File: src/rtl/rs_wakeup_req.sv
// Reservation-station wakeup/request block.
// Tracks operand readiness per entry and raises issue requests.
module rs_wakeup_req #(
  parameter int WIDTH = 16,
  parameter int REQS  = 3,
  parameter int TAGW  = 6,
  parameter int CDBW  = 3,
  parameter int IDXW  = 4
) (
  input  logic                   clock,
  input  logic                   reset,
  input  logic                   alloc_valid,
  input  logic [IDXW-1:0]        alloc_idx,
  input  logic [TAGW-1:0]        alloc_tag1,
  input  logic [TAGW-1:0]        alloc_tag2,
  input  logic                   alloc_rdy1,
  input  logic                   alloc_rdy2,
  input  logic [CDBW-1:0]        cdb_valid,
  input  logic [CDBW*TAGW-1:0]   cdb_tag,
  input  logic [WIDTH*REQS-1:0]  gnt_bus,
  input  logic                   squash,
  output logic [WIDTH-1:0]       req,
  output logic [WIDTH-1:0]       entry_valid,
  output logic [IDXW:0]          free_cnt,
  output logic                   full,
  output logic                   empty,
  output logic                   alloc_err
);

  logic [WIDTH-1:0] valid_q, valid_d;
  logic [WIDTH-1:0] rdy1_q, rdy1_d;
  logic [WIDTH-1:0] rdy2_q, rdy2_d;
  logic [TAGW-1:0]  tag1_q [WIDTH];
  logic [TAGW-1:0]  tag1_d [WIDTH];
  logic [TAGW-1:0]  tag2_q [WIDTH];
  logic [TAGW-1:0]  tag2_d [WIDTH];
  logic             alloc_err_q, alloc_err_d;

  logic [WIDTH-1:0] gnt_or, gnt_eff;
  logic [WIDTH-1:0] wake1, wake2;
  logic             byp1, byp2;
  logic             alloc_ok, alloc_rej;
  logic [IDXW:0]    free_c;

  assign req         = valid_q & rdy1_q & rdy2_q;
  assign entry_valid = valid_q;
  assign alloc_err   = alloc_err_q;
  assign free_cnt    = free_c;
  assign full        = (free_c == '0);
  assign empty       = (free_c == (IDXW+1)'(WIDTH));

  // Merge selector grant slices; only requesting entries may issue
  always_comb begin
    gnt_or = '0;
    for (int j = 0; j < REQS; j++) begin
      gnt_or = gnt_or | gnt_bus[j*WIDTH +: WIDTH];
    end
    gnt_eff = gnt_or & req;
  end

  // Tag compare of every CDB lane against stored and incoming tags
  always_comb begin
    wake1 = '0;
    wake2 = '0;
    byp1  = 1'b0;
    byp2  = 1'b0;
    for (int k = 0; k < CDBW; k++) begin
      if (cdb_valid[k]) begin
        for (int i = 0; i < WIDTH; i++) begin
          if (cdb_tag[k*TAGW +: TAGW] == tag1_q[i]) wake1[i] = 1'b1;
          if (cdb_tag[k*TAGW +: TAGW] == tag2_q[i]) wake2[i] = 1'b1;
        end
        if (cdb_tag[k*TAGW +: TAGW] == alloc_tag1) byp1 = 1'b1;
        if (cdb_tag[k*TAGW +: TAGW] == alloc_tag2) byp2 = 1'b1;
      end
    end
  end

  // An issuing entry may be reused in the same cycle
  assign alloc_ok  = alloc_valid &
                     (~valid_q[alloc_idx] | gnt_eff[alloc_idx]);
  assign alloc_rej = alloc_valid & valid_q[alloc_idx] &
                     ~gnt_eff[alloc_idx] & ~squash;

  // Next entry state: issue, wakeup, allocate, then squash wins
  always_comb begin
    valid_d     = valid_q & ~gnt_eff;
    rdy1_d      = rdy1_q | (valid_q & wake1);
    rdy2_d      = rdy2_q | (valid_q & wake2);
    tag1_d      = tag1_q;
    tag2_d      = tag2_q;
    alloc_err_d = alloc_rej;
    if (alloc_ok) begin
      valid_d[alloc_idx] = 1'b1;
      rdy1_d[alloc_idx]  = alloc_rdy1 | byp1;
      rdy2_d[alloc_idx]  = alloc_rdy2 | byp2;
      tag1_d[alloc_idx]  = alloc_tag1;
      tag2_d[alloc_idx]  = alloc_tag2;
    end
    if (squash) begin
      valid_d = '0;
    end
  end

  // Count of unoccupied entries
  always_comb begin
    free_c = '0;
    for (int i = 0; i < WIDTH; i++) begin
      free_c = free_c + (IDXW+1)'(~valid_q[i]);
    end
  end

  // State registers; tags need no reset
  always_ff @(posedge clock) begin
    if (!reset) begin
      valid_q     <= '0;
      rdy1_q      <= '0;
      rdy2_q      <= '0;
      alloc_err_q <= 1'b0;
    end else begin
      valid_q     <= valid_d;
      rdy1_q      <= rdy1_d;
      rdy2_q      <= rdy2_d;
      alloc_err_q <= alloc_err_d;
      tag1_q      <= tag1_d;
      tag2_q      <= tag2_d;
    end
  end

endmodule

File: config.mk
export PLATFORM = ihp-sg13g2
export DESIGN_NAME = rs_wakeup_req
export DESIGN_NICKNAME = d
export VERILOG_FILES = /design/src/rtl/rs_wakeup_req.sv
export SDC_FILE = /design/constraint.sdc
export NUM_CORES = 1
export LEC_CHECK = 0
export BUFFER_PORTS_ARGS = -buffer_cell sg13g2_buf_2
export CAP_MARGIN = 25
export CORE_MARGIN = 24
export CORE_UTILIZATION = 43
export CTS_BUF_LIST = sg13g2_buf_4
export DETAILED_ROUTE_END_ITERATION = 8
export HOLD_SLACK_MARGIN = 0.12
export PLACE_DENSITY = 0.62
export REMOVE_ABC_BUFFERS = 1
export SKIP_CTS_REPAIR_TIMING = 1
export SKIP_LAST_GASP = 1
export SYNTH_ARGS = -nofsm -noshare
export SYNTH_HDL_FRONTEND = slang
export SYNTH_SLANG_ARGS = --single-unit
File: constraint.sdc
create_clock -name clock -period 1.8 [get_ports clock]
set_clock_uncertainty 0.2 [all_clocks]
set_input_delay 0.18 -clock clock [delete_from_list [all_inputs] [get_ports clock]]
set_output_delay 0.18 -clock clock [all_outputs]
set_load 0.02 [all_outputs]
==> results of run 1 <==
-- final cells by class --
class                   instances  area (sq um)
repair buffers                595          6930
flip-flops and latches        241         11800
clock buffers                  57           827
clock inverters                29           181
multi-input cells            1389         18600
tie cells                     241          1750
fillers                      4359         36900
inverters                      28           152
-- power groups by stage --
stage,combinational (mW),sequential (mW),clock [mW]
2_1_floorplan,1.87,8.82,0
3_3_place_gp,2.84,8.99,0
3_5_place_dp,2.91,9.02,0
4_1_cts,2.93,8.93,2.71
5_1_grt,3.28,9.01,2.96
6_report,3.05,8.94,2.72
-- routing by layer --
metal   up-vias  global-route usage  wire length (microns)
Metal1     7771                   -                      -
Metal2     7545               0.257                  45400
Metal3      620               0.178                  41400
Metal4        8             0.00289                   4240
Metal5        -                   0                     78
-- worst max-delay path, stage by stage (launching register included) --
cell	delay (ns)
dfrbpq_1	0.23
xnor2_1	0.12
xnor2_1	0.13
xnor2_1	0.22
o21ai_1	0.13
a221oi_1	0.23
xor2_1	0.13
a22oi_1	0.20
xor2_1	0.16
xnor2_1	0.10
buf_2	0.12
-- cell families after synthesis --
kind of cell              after synthesis  share of synthesized area
AOI/OAI and AO/OA                     120                     0.0363
buffers and inverters                 410                     0.0956
xor gates and xnor gates              636                      0.275
muxes                                 199                      0.111
other                                   1                   0.000216
DFF                                   241                      0.352
and+or+nand+nor                       434                      0.130
-- layout by cell type (no fill, tap or decap), drive strengths merged --
cell	synthesis	final
and4	1	1
nor4	109	109
mux4	6	6
a22oi	7	7
xnor2	324	324
buf	382	608
inv	28	57
nand3b	1	1
mux2	193	193
and3	13	13
nand4	103	103
a221oi	20	20
dlygate4sd3	0	44
tiehi	1	241
nand2b	5	5
a21o	3	3
nand3	34	34
a21oi	50	50
dfrbpq	241	241
nor2	31	31
nand2	17	17
xor2	312	312
o21ai	40	40
or3	17	17
nor2b	17	17
nor3	47	47
or2	21	21
and2	18	18
-- path summary, 6_finish.rpt --
| check | from | end | slack [ns] | depth (start not counted) |
|---|---|---|---|---|
| setup reg to reg | entry_valid[9] | tag1_q[26] | -0.28 | 10 |
| hold reg to reg | rdy1_q[12] | rdy1_q[12] | 0.17 | 2 |
| setup / recovery | entry_valid[3] | free_cnt[2] | -0.76 | 10 |
| hold / removal | rdy1_q[12] | rdy1_q[12] | 0.17 | 2 |
-- registers in the layout, summed over array words and instances (netlist names) --
| name | flops |
|---|---|
| rdy1_q | 16 |
| entry_valid | 16 |
| rdy2_q | 16 |
| tag1_q | 96 |
| tag2_q | 96 |
| alloc_err | 1 |
-- metrics by stage --
| stage | instances | total power [mW] | setup WS (ns) | hold slack (ns) | area (sq um) |
|---|---|---|---|---|---|
| 4_1_cts | 2522 | 14.6 | -0.778 | -0.204 | 39300 |
| 2_1_floorplan | 1899 | 10.7 | -0.626 | 0.0815 | 32300 |
| 3_3_place_gp | 2436 | 11.8 | -0.318 | 0.145 | 38200 |
| 3_5_place_dp | 2436 | 11.9 | -0.323 | 0.153 | 38200 |
| 5_1_grt | 2580 | 15.2 | -0.982 | 0.129 | 40200 |
| 6_report | 2580 | 14.7 | -0.759 | 0.169 | 40200 |
==> reports/metrics.csv, run 1 <==
stage,metric,value,unit
outcome,run_status,"complete, but fails checks",
outcome,violations,setup timing,
power,power.leakage,2540,nW
cts,ctsHtreeMaxLevel,3,
cts,tritoncts,done,
sta,final.period_utilization,1.42,
cts,worstSkewPairLatency,0.44,ns
sta,finalSetupViolations,232,
floorplanning,core_area,77100,sq um
synthesis,avgSynthCellArea,16.5,sq um
sta,fin_ws,-0.759,ns
sta,worstMarginPinSlew,0.385,ns
critical_path,cp_max_fo,5,
floorplanning,die_x,327,microns
synthesis,ys.flop_type,dfrbpq_1,
route,routedWlPerCell,35.3,microns
route,routed_wl,91100,microns
run,maxCapViolCount,0,
cts,cts_buffers,55,
critical_path,cp.arrival,2.18,ns
sta,slew_headroom,0.846,
cts,clk_pin_slew,0.04,ns
critical_path,start_kind,flip-flop,
synthesis,synth.area.top_cells,"dfrbpq_1, xnor2_1, xor2_1",
global_routing,grt_pass1_wl,129000,microns
power,power_frac_seq,0.608,
synthesis,synth_commonest_cells,"buf_1, xnor2_1, xor2_1",
final_layout,final_util,0.522,
floorplanning,taps,0,
route,drtAntennaViolNets,0,
power,swShare,0.242,
power,powerDensity,366,nW/um^2
synthesis,synth_cells,2041,
floorplanning,num_rows,73,
critical_path,critPathRequiredTime,1.42,ns
power,max-vdd-ir-drop,0.0124,V
synthesis,yosysTopAreaCell,dfrbpq_1,
sta,drv_fanout,0,
worst_hold_path,worst_hold_path_type,reg2reg,
route,vias_per_cell,6.18,
place,dpl.hpwl,70100,microns
route,drt_first_pass_iters,5,
synthesis,netlist_area,33600,sq um
power,p_int,11.2,mW
critical_path,critical_path_class,reg2out,
place,io_buffers,130,
power,combPwrFrac,0.207,
final_layout,area_growth_syn_to_layout,19.8,%
cts,root_buffer,buf_4,
place,place.gp.congestion,0.550,
route,drc,0,
cts,clockBufferDepth,3,
sta,rsz0062_at_grt,true,
sta,fmax,391,MHz
global_routing,grt_overflow,0,
sta,setup_tns,-32.88,ns
final_layout,drive_gt1_frac,0.161,
global_routing,grt_pass1_vias,15668,
floorplanning,die_y,327,microns
final_layout,antennaDiodeCount,0,
power,switchingPower,3.56,mW
sta,slew_violations,0,
floorplanning,io_pins,131,
synthesis,seq_area_frac_synth,0.352,
route,vias,15944,
route,drtIter0Drc,1060,
global_routing,grt_max_degree,9,
floorplanning,dieArea,107000,sq um
critical_path,setup.worst_path.end_class,output port,
synthesis,postSynthRegisterBits,241,
global_routing,antenna_found_initial,0,
synthesis,synth_most_common_cell,buf_1,
sta,period_minus_slack,2.56,ns
cts,cts.sinks,241,
sta,hold_viol,0,
global_routing,globalRouteTotalUtil,0.107,
power,pwr-share-clk,0.185,
synthesis,synth_cell_types,35,
final_layout,nNetsFinal,2642,
floorplanning,start_util,0.436,
synthesis,yosysTopAreaCellShare,0.352,
synthesis,yosysWarnings,1,
Power figures use the tool's default switching activity.
==> run 2: changes to the inputs <==
--- a/config.mk
+++ b/config.mk
@@ -5,8 +5,9 @@
 export SDC_FILE = /design/constraint.sdc
 export NUM_CORES = 1
 export LEC_CHECK = 0
+export ABC_AREA = 1
 export BUFFER_PORTS_ARGS = -buffer_cell sg13g2_buf_2
-export CAP_MARGIN = 25
+export CAP_MARGIN = 5
 export CORE_MARGIN = 24
 export CORE_UTILIZATION = 43
 export CTS_BUF_LIST = sg13g2_buf_4
@@ -14,6 +15,7 @@
 export HOLD_SLACK_MARGIN = 0.12
 export PLACE_DENSITY = 0.62
 export REMOVE_ABC_BUFFERS = 1
+export SETUP_SLACK_MARGIN = 0.02
 export SKIP_CTS_REPAIR_TIMING = 1
 export SKIP_LAST_GASP = 1
 export SYNTH_ARGS = -nofsm -noshare
==> run 2 against run 1 <==
The run still ends with setup timing unresolved; combinational power grew 4%; highest routed layer unchanged; largest power group unchanged; global-route usage grew 1.6 points; count of clock-buffer cells in the layout is the same.
==> reports/metrics.csv, run 2 <==
stage,metric,value,unit,change
cts,clockBufferDepth,3,,unchanged
global_routing,grt_pass1_wl,152000,microns,+18%
critical_path,critical_path_class,reg2out,,
power,switchingPower,4.07,mW,+14%
critical_path,start_kind,flip-flop,,
route,vias_per_cell,6.45,,+4.4%
power,p_int,10.9,mW,-2.4%
synthesis,synth_most_common_cell,nand2_1,,
final_layout,stdcell_count,3302,,+28%
synthesis,synth_cell_types,32,,-8.6%
route,drt-metal2-wl,46900,microns,+3.4%
floorplanning,start_util,0.434,,-0.00161
place,io_buffers,130,,unchanged
synthesis,avgSynthCellArea,13.0,sq um,-21%
cts,worstSkewPairLatency,0.44,ns,about the same
critical_path,critPathRequiredTime,1.42,ns,about the same
global_routing,antenna_found_initial,0,,unchanged
place,dp_cells,3155,,+30%
route,routedWlPerCell,32.3,microns,-8.4%
sta,fmax,379,MHz,-3.0%
final_layout,final_common_cell,nand2_1,,
place,place_area,39200,sq um,+2.5%
floorplanning,taps,0,,unchanged
power,power,15.0,mW,+1.7%
route,topRoutingLayerUsed,Metal5,,
synthesis,yosysTopAreaCellShare,0.345,,-0.00697
cts,cts_buffers,55,,unchanged
sta,drv_fanout,0,,unchanged
sta,period_minus_slack,2.64,ns,+0.0797 ns
power,pwr-share-clk,0.180,,-0.005
critical_path,critPathTopFamily,simple AND/OR/NAND/NOR gates,,
power,power_frac_seq,0.609,,about the same
cts,clk_pin_slew,0.05,ns,about the same
sta,finalSetupViolations,237,,+2.2%
route,vias,21300,,+34%
route,wl_metal3,48500,microns,+17%
worst_hold_path,worst_hold_path_type,in2reg,,
global_routing,grt_overflow,0,,unchanged
place,dpl.hpwl,83400,microns,+19%
synthesis,synth.area.top_cells,"dfrbpq_1, nand2_1, o21ai_1",,
outcome,run_status,"complete, but fails checks",,
final_layout,antennaDiodeCount,0,,unchanged
global_routing,globalRouteTotalUtil,0.124,,+0.0163
cts,cts.sinks,241,,unchanged
synthesis,yosysWarnings,1,,unchanged
floorplanning,die_y,330,microns,+0.86%
floorplanning,num_rows,74,,+1.4%
cts,ctsHtreeMaxLevel,3,,unchanged
final_layout,nNetsFinal,3362,,+27%
sta,final.period_utilization,1.47,,+0.0443
floorplanning,dieArea,109000,sq um,+1.7%
critical_path,setup.worst_path.end_class,output port,,
route,drtAntennaViolNets,0,,unchanged
power,combPwrFrac,0.212,,+0.005
sta,hold_viol,0,,unchanged
global_routing,grt_pass1_vias,19612,,+25%
final_layout,area_growth_syn_to_layout,20.0,%,
synthesis,synth_commonest_cells,"nand2_1, buf_1, o21ai_1",,
power,powerDensity,364,nW/um^2,-0.54%
route,drt_first_pass_iters,5,,unchanged
power,power.leakage,2560,nW,+0.61%
final_layout,final_cell_mix,"nand2_1, buf_1, o21ai_1, tiehi, dfrbpq_1",,
final_layout,reg_top3,"tag1_q (96), tag2_q (96)",,
route,drtIter0Drc,2061,,+94%
power,swShare,0.272,,+0.0300
synthesis,ys.flop_type,dfrbpq_1,,
final_layout,final-seq-area,11800,sq um,about the same
sta,slew_violations,0,,unchanged
final_layout,drive_gt1_frac,0.146,,-0.0153
critical_path,cp.arrival,2.26,ns,+0.08 ns
global_routing,grt_max_degree,9,,unchanged
cts,root_buffer,buf_4,,
critical_path,crit_chain,xnor2_1 > xnor2_1 > xor2_1 > xnor2_1 > nand2b_1 > nand2_2 > nand2_2 > nand2_2 > nand2_2 > buf_1 > nand2_2 > nor2b_2 > xnor2_1 > nor2_2 > nand2_2 > nor2b_2 > buf_8,,
final_layout,final_util,0.521,,-0.00102
route,drc,0,,unchanged
critical_path,cp_max_fo,3,,-2
cts,tritoncts,done,,
critical_path,path_buf_inv,2,,+1
sta,slew_headroom,0.819,,-0.0273
sta,setup_tns,-45.54,ns,-12.66 ns
power,max-vdd-ir-drop,0.00919,V,-26%
final_layout,design_area,41100,sq um,+2.2%
synthesis,seq_area_frac_synth,0.345,,-0.00697
run,maxCapViolCount,0,,unchanged
critical_path,cp_slowest_cell,dfrbpq_1,,
sta,rsz0062_at_grt,true,,
route,routed-wl-metal4,10800,microns,+150%
outcome,violations,setup timing,,
synthesis,synth_cells,2641,,+29%
synthesis,yosysTopAreaCell,dfrbpq_1,,
final_layout,n_fill_cell,4725,,+8.4%
route,routed_wl,107000,microns,+17%
place,place.gp.congestion,0.580,,+5.3%
sta,worstMarginPinSlew,0.454,ns,+0.0686 ns
final_layout,multi_input_area,18000,sq um,-2.9%
sta,fin_ws,-0.839,ns,-0.0797 ns
synthesis,netlist_area,34300,sq um,+2.0%
floorplanning,io_pins,131,,unchanged
floorplanning,core_area,78900,sq um,+2.4%
critical_path,crit_top_cell,nand2_2,,
critical_path,slowest_delay,0.21,ns,-0.02 ns
synthesis,postSynthRegisterBits,241,,unchanged
floorplanning,die_x,330,microns,+0.86%
[run 2: worst min-delay path, delay by kind of cell]
kind / cells / cell delay [ns]
buffers and inverters: 3 / 0.23
AND/OR/NAND/NOR: 4 / 0.20
AO/OA/AOI/OAI: 1 / 0.05
[run 2: cell families after synthesis]
kind of cell	Yosys count	share of synthesized area
buffers and inverters	585	0.130
other	1	0.000212
and+or+nand+nor	911	0.226
AOI/OAI and AO/OA	650	0.192
xor gates and xnor gates	253	0.107
DFF	241	0.345
[run 2: per-layer routing]
| metal | up-vias | track usage |
|---|---|---|
| Metal5 | - | 0 |
| Metal4 | 75 | 0.0147 |
| Metal3 | 1414 | 0.204 |
| Metal2 | 9743 | 0.286 |
| Metal1 | 10068 | - |
[run 2: layout make-up]
class,count,area share
inverters,191,0.0255
clock inverters,31,0.00459
repair buffers,727,0.181
clock buffers,57,0.0201
tie cells,241,0.0425
multi-input cells,1814,0.439
flip-flops and latches,241,0.287
[run 2: worst paths after layout]
path / start / endpoint / slack, ns / cells after the start
worst max-delay path: entry_valid[13] / full / -0.84 / 17
worst min-delay path: alloc_idx[3] / alloc_err / 0.08 / 8
worst max register to register: entry_valid[5] / tag2_q[51] / -0.36 / 17
worst min register to register: tag1_q[95] / tag1_q[95] / 0.12 / 2
[run 2: stage by stage]
step	hold slack, ns	setup WS (ns)
global placement	0.0933	-0.285
CTS	-0.306	-0.804
global route	0.0706	-1.09
detailed placement	0.105	-0.412
floorplan	0.0656	-0.364
finish	0.0833	-0.839
[run 2: power groups by stage]
stage	Sequential (mW)	Clock [mW]	Combinational, mW
after CTS	9.07	2.69	3.02
after floorplan	8.87	0	1.89
after global placement	9.13	0	2.92
final	9.10	2.69	3.17
after detailed placement	9.16	0	3.01
after global routing	9.17	2.93	3.45
==> run 3: changes to the inputs <==
--- a/config.mk
+++ b/config.mk
@@ -14,10 +14,10 @@
 export DETAILED_ROUTE_END_ITERATION = 8
 export HOLD_SLACK_MARGIN = 0.12
 export PLACE_DENSITY = 0.62
-export REMOVE_ABC_BUFFERS = 1
 export SETUP_SLACK_MARGIN = 0.02
 export SKIP_CTS_REPAIR_TIMING = 1
 export SKIP_LAST_GASP = 1
+export SLEW_MARGIN = 0
 export SYNTH_ARGS = -nofsm -noshare
 export SYNTH_HDL_FRONTEND = slang
 export SYNTH_SLANG_ARGS = --single-unit
==> run 3 against run 2 <==
The flow still finishes with violations (setup timing); count of clock-buffer cells in the layout is the same; clock power about the same; sequential power is essentially flat; worst hold slack gained 0.013 ns.
==> reports/metrics.csv, run 3 (synthesized netlist as in run 2, its figures left out) <==
stage,metric,value,unit,change
global_routing,grt_pass1_vias,19601,,-0.056%
final_layout,final_common_cell,nand2_1,,
sta,slew_violations,0,,unchanged
critical_path,path_buf_inv,3,,+1
cts,tritoncts,done,,
place,place.gp.congestion,0.564,,-2.7%
critical_path,rr_endpoint,tag2_q[41],,
floorplanning,taps,0,,unchanged
final_layout,antennaDiodeCount,0,,unchanged
place,dp_cells,3144,,-0.35%
global_routing,globalRouteTotalUtil,0.124,,-0.000131
floorplanning,start_util,0.434,,unchanged
sta,drv_fanout,0,,unchanged
critical_path,slowest_delay,0.21,ns,about the same
sta,worstMarginPinSlew,0.491,ns,+0.0371 ns
critical_path,r2r_start,entry_valid[0],,
floorplanning,die_x,330,microns,unchanged
critical_path,cp.arrival,2.19,ns,-0.07 ns
critical_path,critPathRequiredTime,1.42,ns,about the same
final_layout,final-seq-area,11800,sq um,+0.20%
final_layout,area_growth_syn_to_layout,19.9,%,about the same
sta,fin_ws,-0.768,ns,+0.0711 ns
cts,clockBufferDepth,3,,unchanged
outcome,violations,setup timing,,
critical_path,cp_slowest_cell,xor2_1,,
sta,hold_viol,0,,unchanged
sta,period_minus_slack,2.57,ns,-0.0711 ns
route,drc,0,,unchanged
cts,cts_buffers,56,,+1.8%
worst_hold_path,min_to,alloc_err,,
global_routing,grt_pass1_wl,152000,microns,-0.27%
critical_path,worstSetupPathDepth,16,,-1
route,drtIter0Drc,1705,,-17%
cts,clk_pin_slew,0.05,ns,about the same
cts,root_buffer,buf_4,,
route,vias,21095,,-0.96%
critical_path,start_kind,flip-flop,,
route,routed_wl,106000,microns,-0.45%
floorplanning,dieArea,109000,sq um,unchanged
route,routedWlPerCell,32.4,microns,+0.25%
route,drtAntennaViolNets,0,,unchanged
run,maxCapViolCount,0,,unchanged
final_layout,final_cell_mix,"nand2_1, buf_1, o21ai_1, tiehi, dfrbpq_1",,
power,power,15.0,mW,+0.25%
route,wl_metal3,47900,microns,-1.3%
global_routing,grt_max_degree,9,,unchanged
power,max-vdd-ir-drop,0.00990,V,+7.7%
final_layout,design_area,41100,sq um,about the same
floorplanning,num_rows,74,,unchanged
place,dpl.hpwl,82800,microns,-0.65%
worst_hold_path,min_from,alloc_idx[2],,
critical_path,cp_max_fo,3,,unchanged
global_routing,grt_overflow,0,,unchanged
global_routing,antenna_found_initial,0,,unchanged
floorplanning,die_y,330,microns,unchanged
critical_path,crit_chain,xnor2_1 > buf_1 > buf_1 > nor2_1 > nor2_1 > xor2_1 > xor2_1 > nand2_2 > nand3_1 > and2_1 > xnor2_1 > nand2_2 > nand2_2 > nand2_2 > nor2b_2 > buf_8,,
floorplanning,core_area,78900,sq um,unchanged
critical_path,crit_top_cell,nand2_2,,
critical_path,critical_path_class,reg2out,,
sta,final.period_utilization,1.43,,-0.0395
worst_hold_path,worst_hold_path_type,in2reg,,
cts,ctsHtreeMaxLevel,3,,unchanged
place,io_buffers,130,,unchanged
route,drt-metal2-wl,47000,microns,+0.23%
final_layout,reg_top3,"tag1_q (96), tag2_q (96)",,
cts,worstSkewPairLatency,0.44,ns,about the same
route,vias_per_cell,6.43,,-0.27%
final_layout,multi_input_area,18100,sq um,about the same
final_layout,stdcell_count,3279,,-0.70%
critical_path,critPathTopFamily,XOR/XNOR gates,,
critical_path,setup.worst_path.end_class,output port,,
final_layout,n_fill_cell,4698,,-0.57%
worst_hold_path,whs_path_depth,8,,unchanged
cts,cts.sinks,241,,unchanged
outcome,run_status,"complete, but fails checks",,
route,drt_first_pass_iters,5,,unchanged
power,powerDensity,365,nW/um^2,+0.34%
critical_path,reg2reg_depth,17,,unchanged
sta,fmax,389,MHz,+2.8%
critical_path,rrSetupSlack,-0.61,ns,-0.25 ns
floorplanning,io_pins,131,,unchanged
sta,finalSetupViolations,248,,+4.6%
power,power.leakage,2570,nW,+0.49%
route,routed-wl-metal4,10200,microns,-5.3%
sta,slew_headroom,0.804,,-0.0148
place,place_area,39300,sq um,+0.32%
sta,rsz0062_at_grt,true,,
final_layout,nNetsFinal,3334,,-0.83%
final_layout,drive_gt1_frac,0.155,,+0.00865
[run 3: worst max-delay path by stage]
stage | start | to
final | entry_valid[13] | full
after global routing | entry_valid[13] | full
after CTS | entry_valid[7] | free_cnt[2]
after detailed placement | entry_valid[7] | free_cnt[2]
after global placement | entry_valid[11] | full
after floorplan | entry_valid[11] | full
[run 3: metrics by stage]
stage           util  hold slack [ns]  setup TNS, ns  setup WS [ns]
3_5_place_dp   0.498            0.105         -50.09         -0.321
3_3_place_gp   0.498            0.104         -38.61         -0.285
5_1_grt        0.520           0.0741        -156.97         -0.993
6_report       0.520           0.0967        -128.07         -0.768
4_1_cts        0.512           -0.313         -49.73         -0.799
2_1_floorplan      -           0.0676          -1.79         -0.271
[run 3: metal layers]
metal,share of wire,up-vias,track usage
Metal1,-,10021,-
Metal2,0.44,9605,0.285
Metal3,0.45,1355,0.201
Metal4,0.096,114,0.0151
Metal5,0.011,-,0.00281
[run 3: report_power, final]
| part | total (mW) | switching [mW] | internal [mW] |
|---|---|---|---|
| sequential | 9.10 | 0.818 | 8.28 |
| combinational | 3.17 | 1.79 | 1.39 |
| clock | 2.72 | 1.47 | 1.25 |
| total | 15.0 | 4.07 | 10.9 |
[run 3: tightest hold or removal path, cell delays in order]
cell and delay [ns]:
buf_2 0.07, nand2_1 0.07, buf_1 0.09, a21oi_1 0.06, a221oi_1 0.05, nand2_1 0.06, buf_1 0.08, nor3_1 0.03
[run 3: final cells by class]
cell class | instances | area share
Sequential cell | 241 | 0.288
Timing Repair Buffer | 698 | 0.178
Tie cell | 241 | 0.0426
Clock inverter | 37 | 0.00578
Clock buffer | 57 | 0.0201
Inverter | 191 | 0.0257
Multi-Input combinational cell | 1814 | 0.439
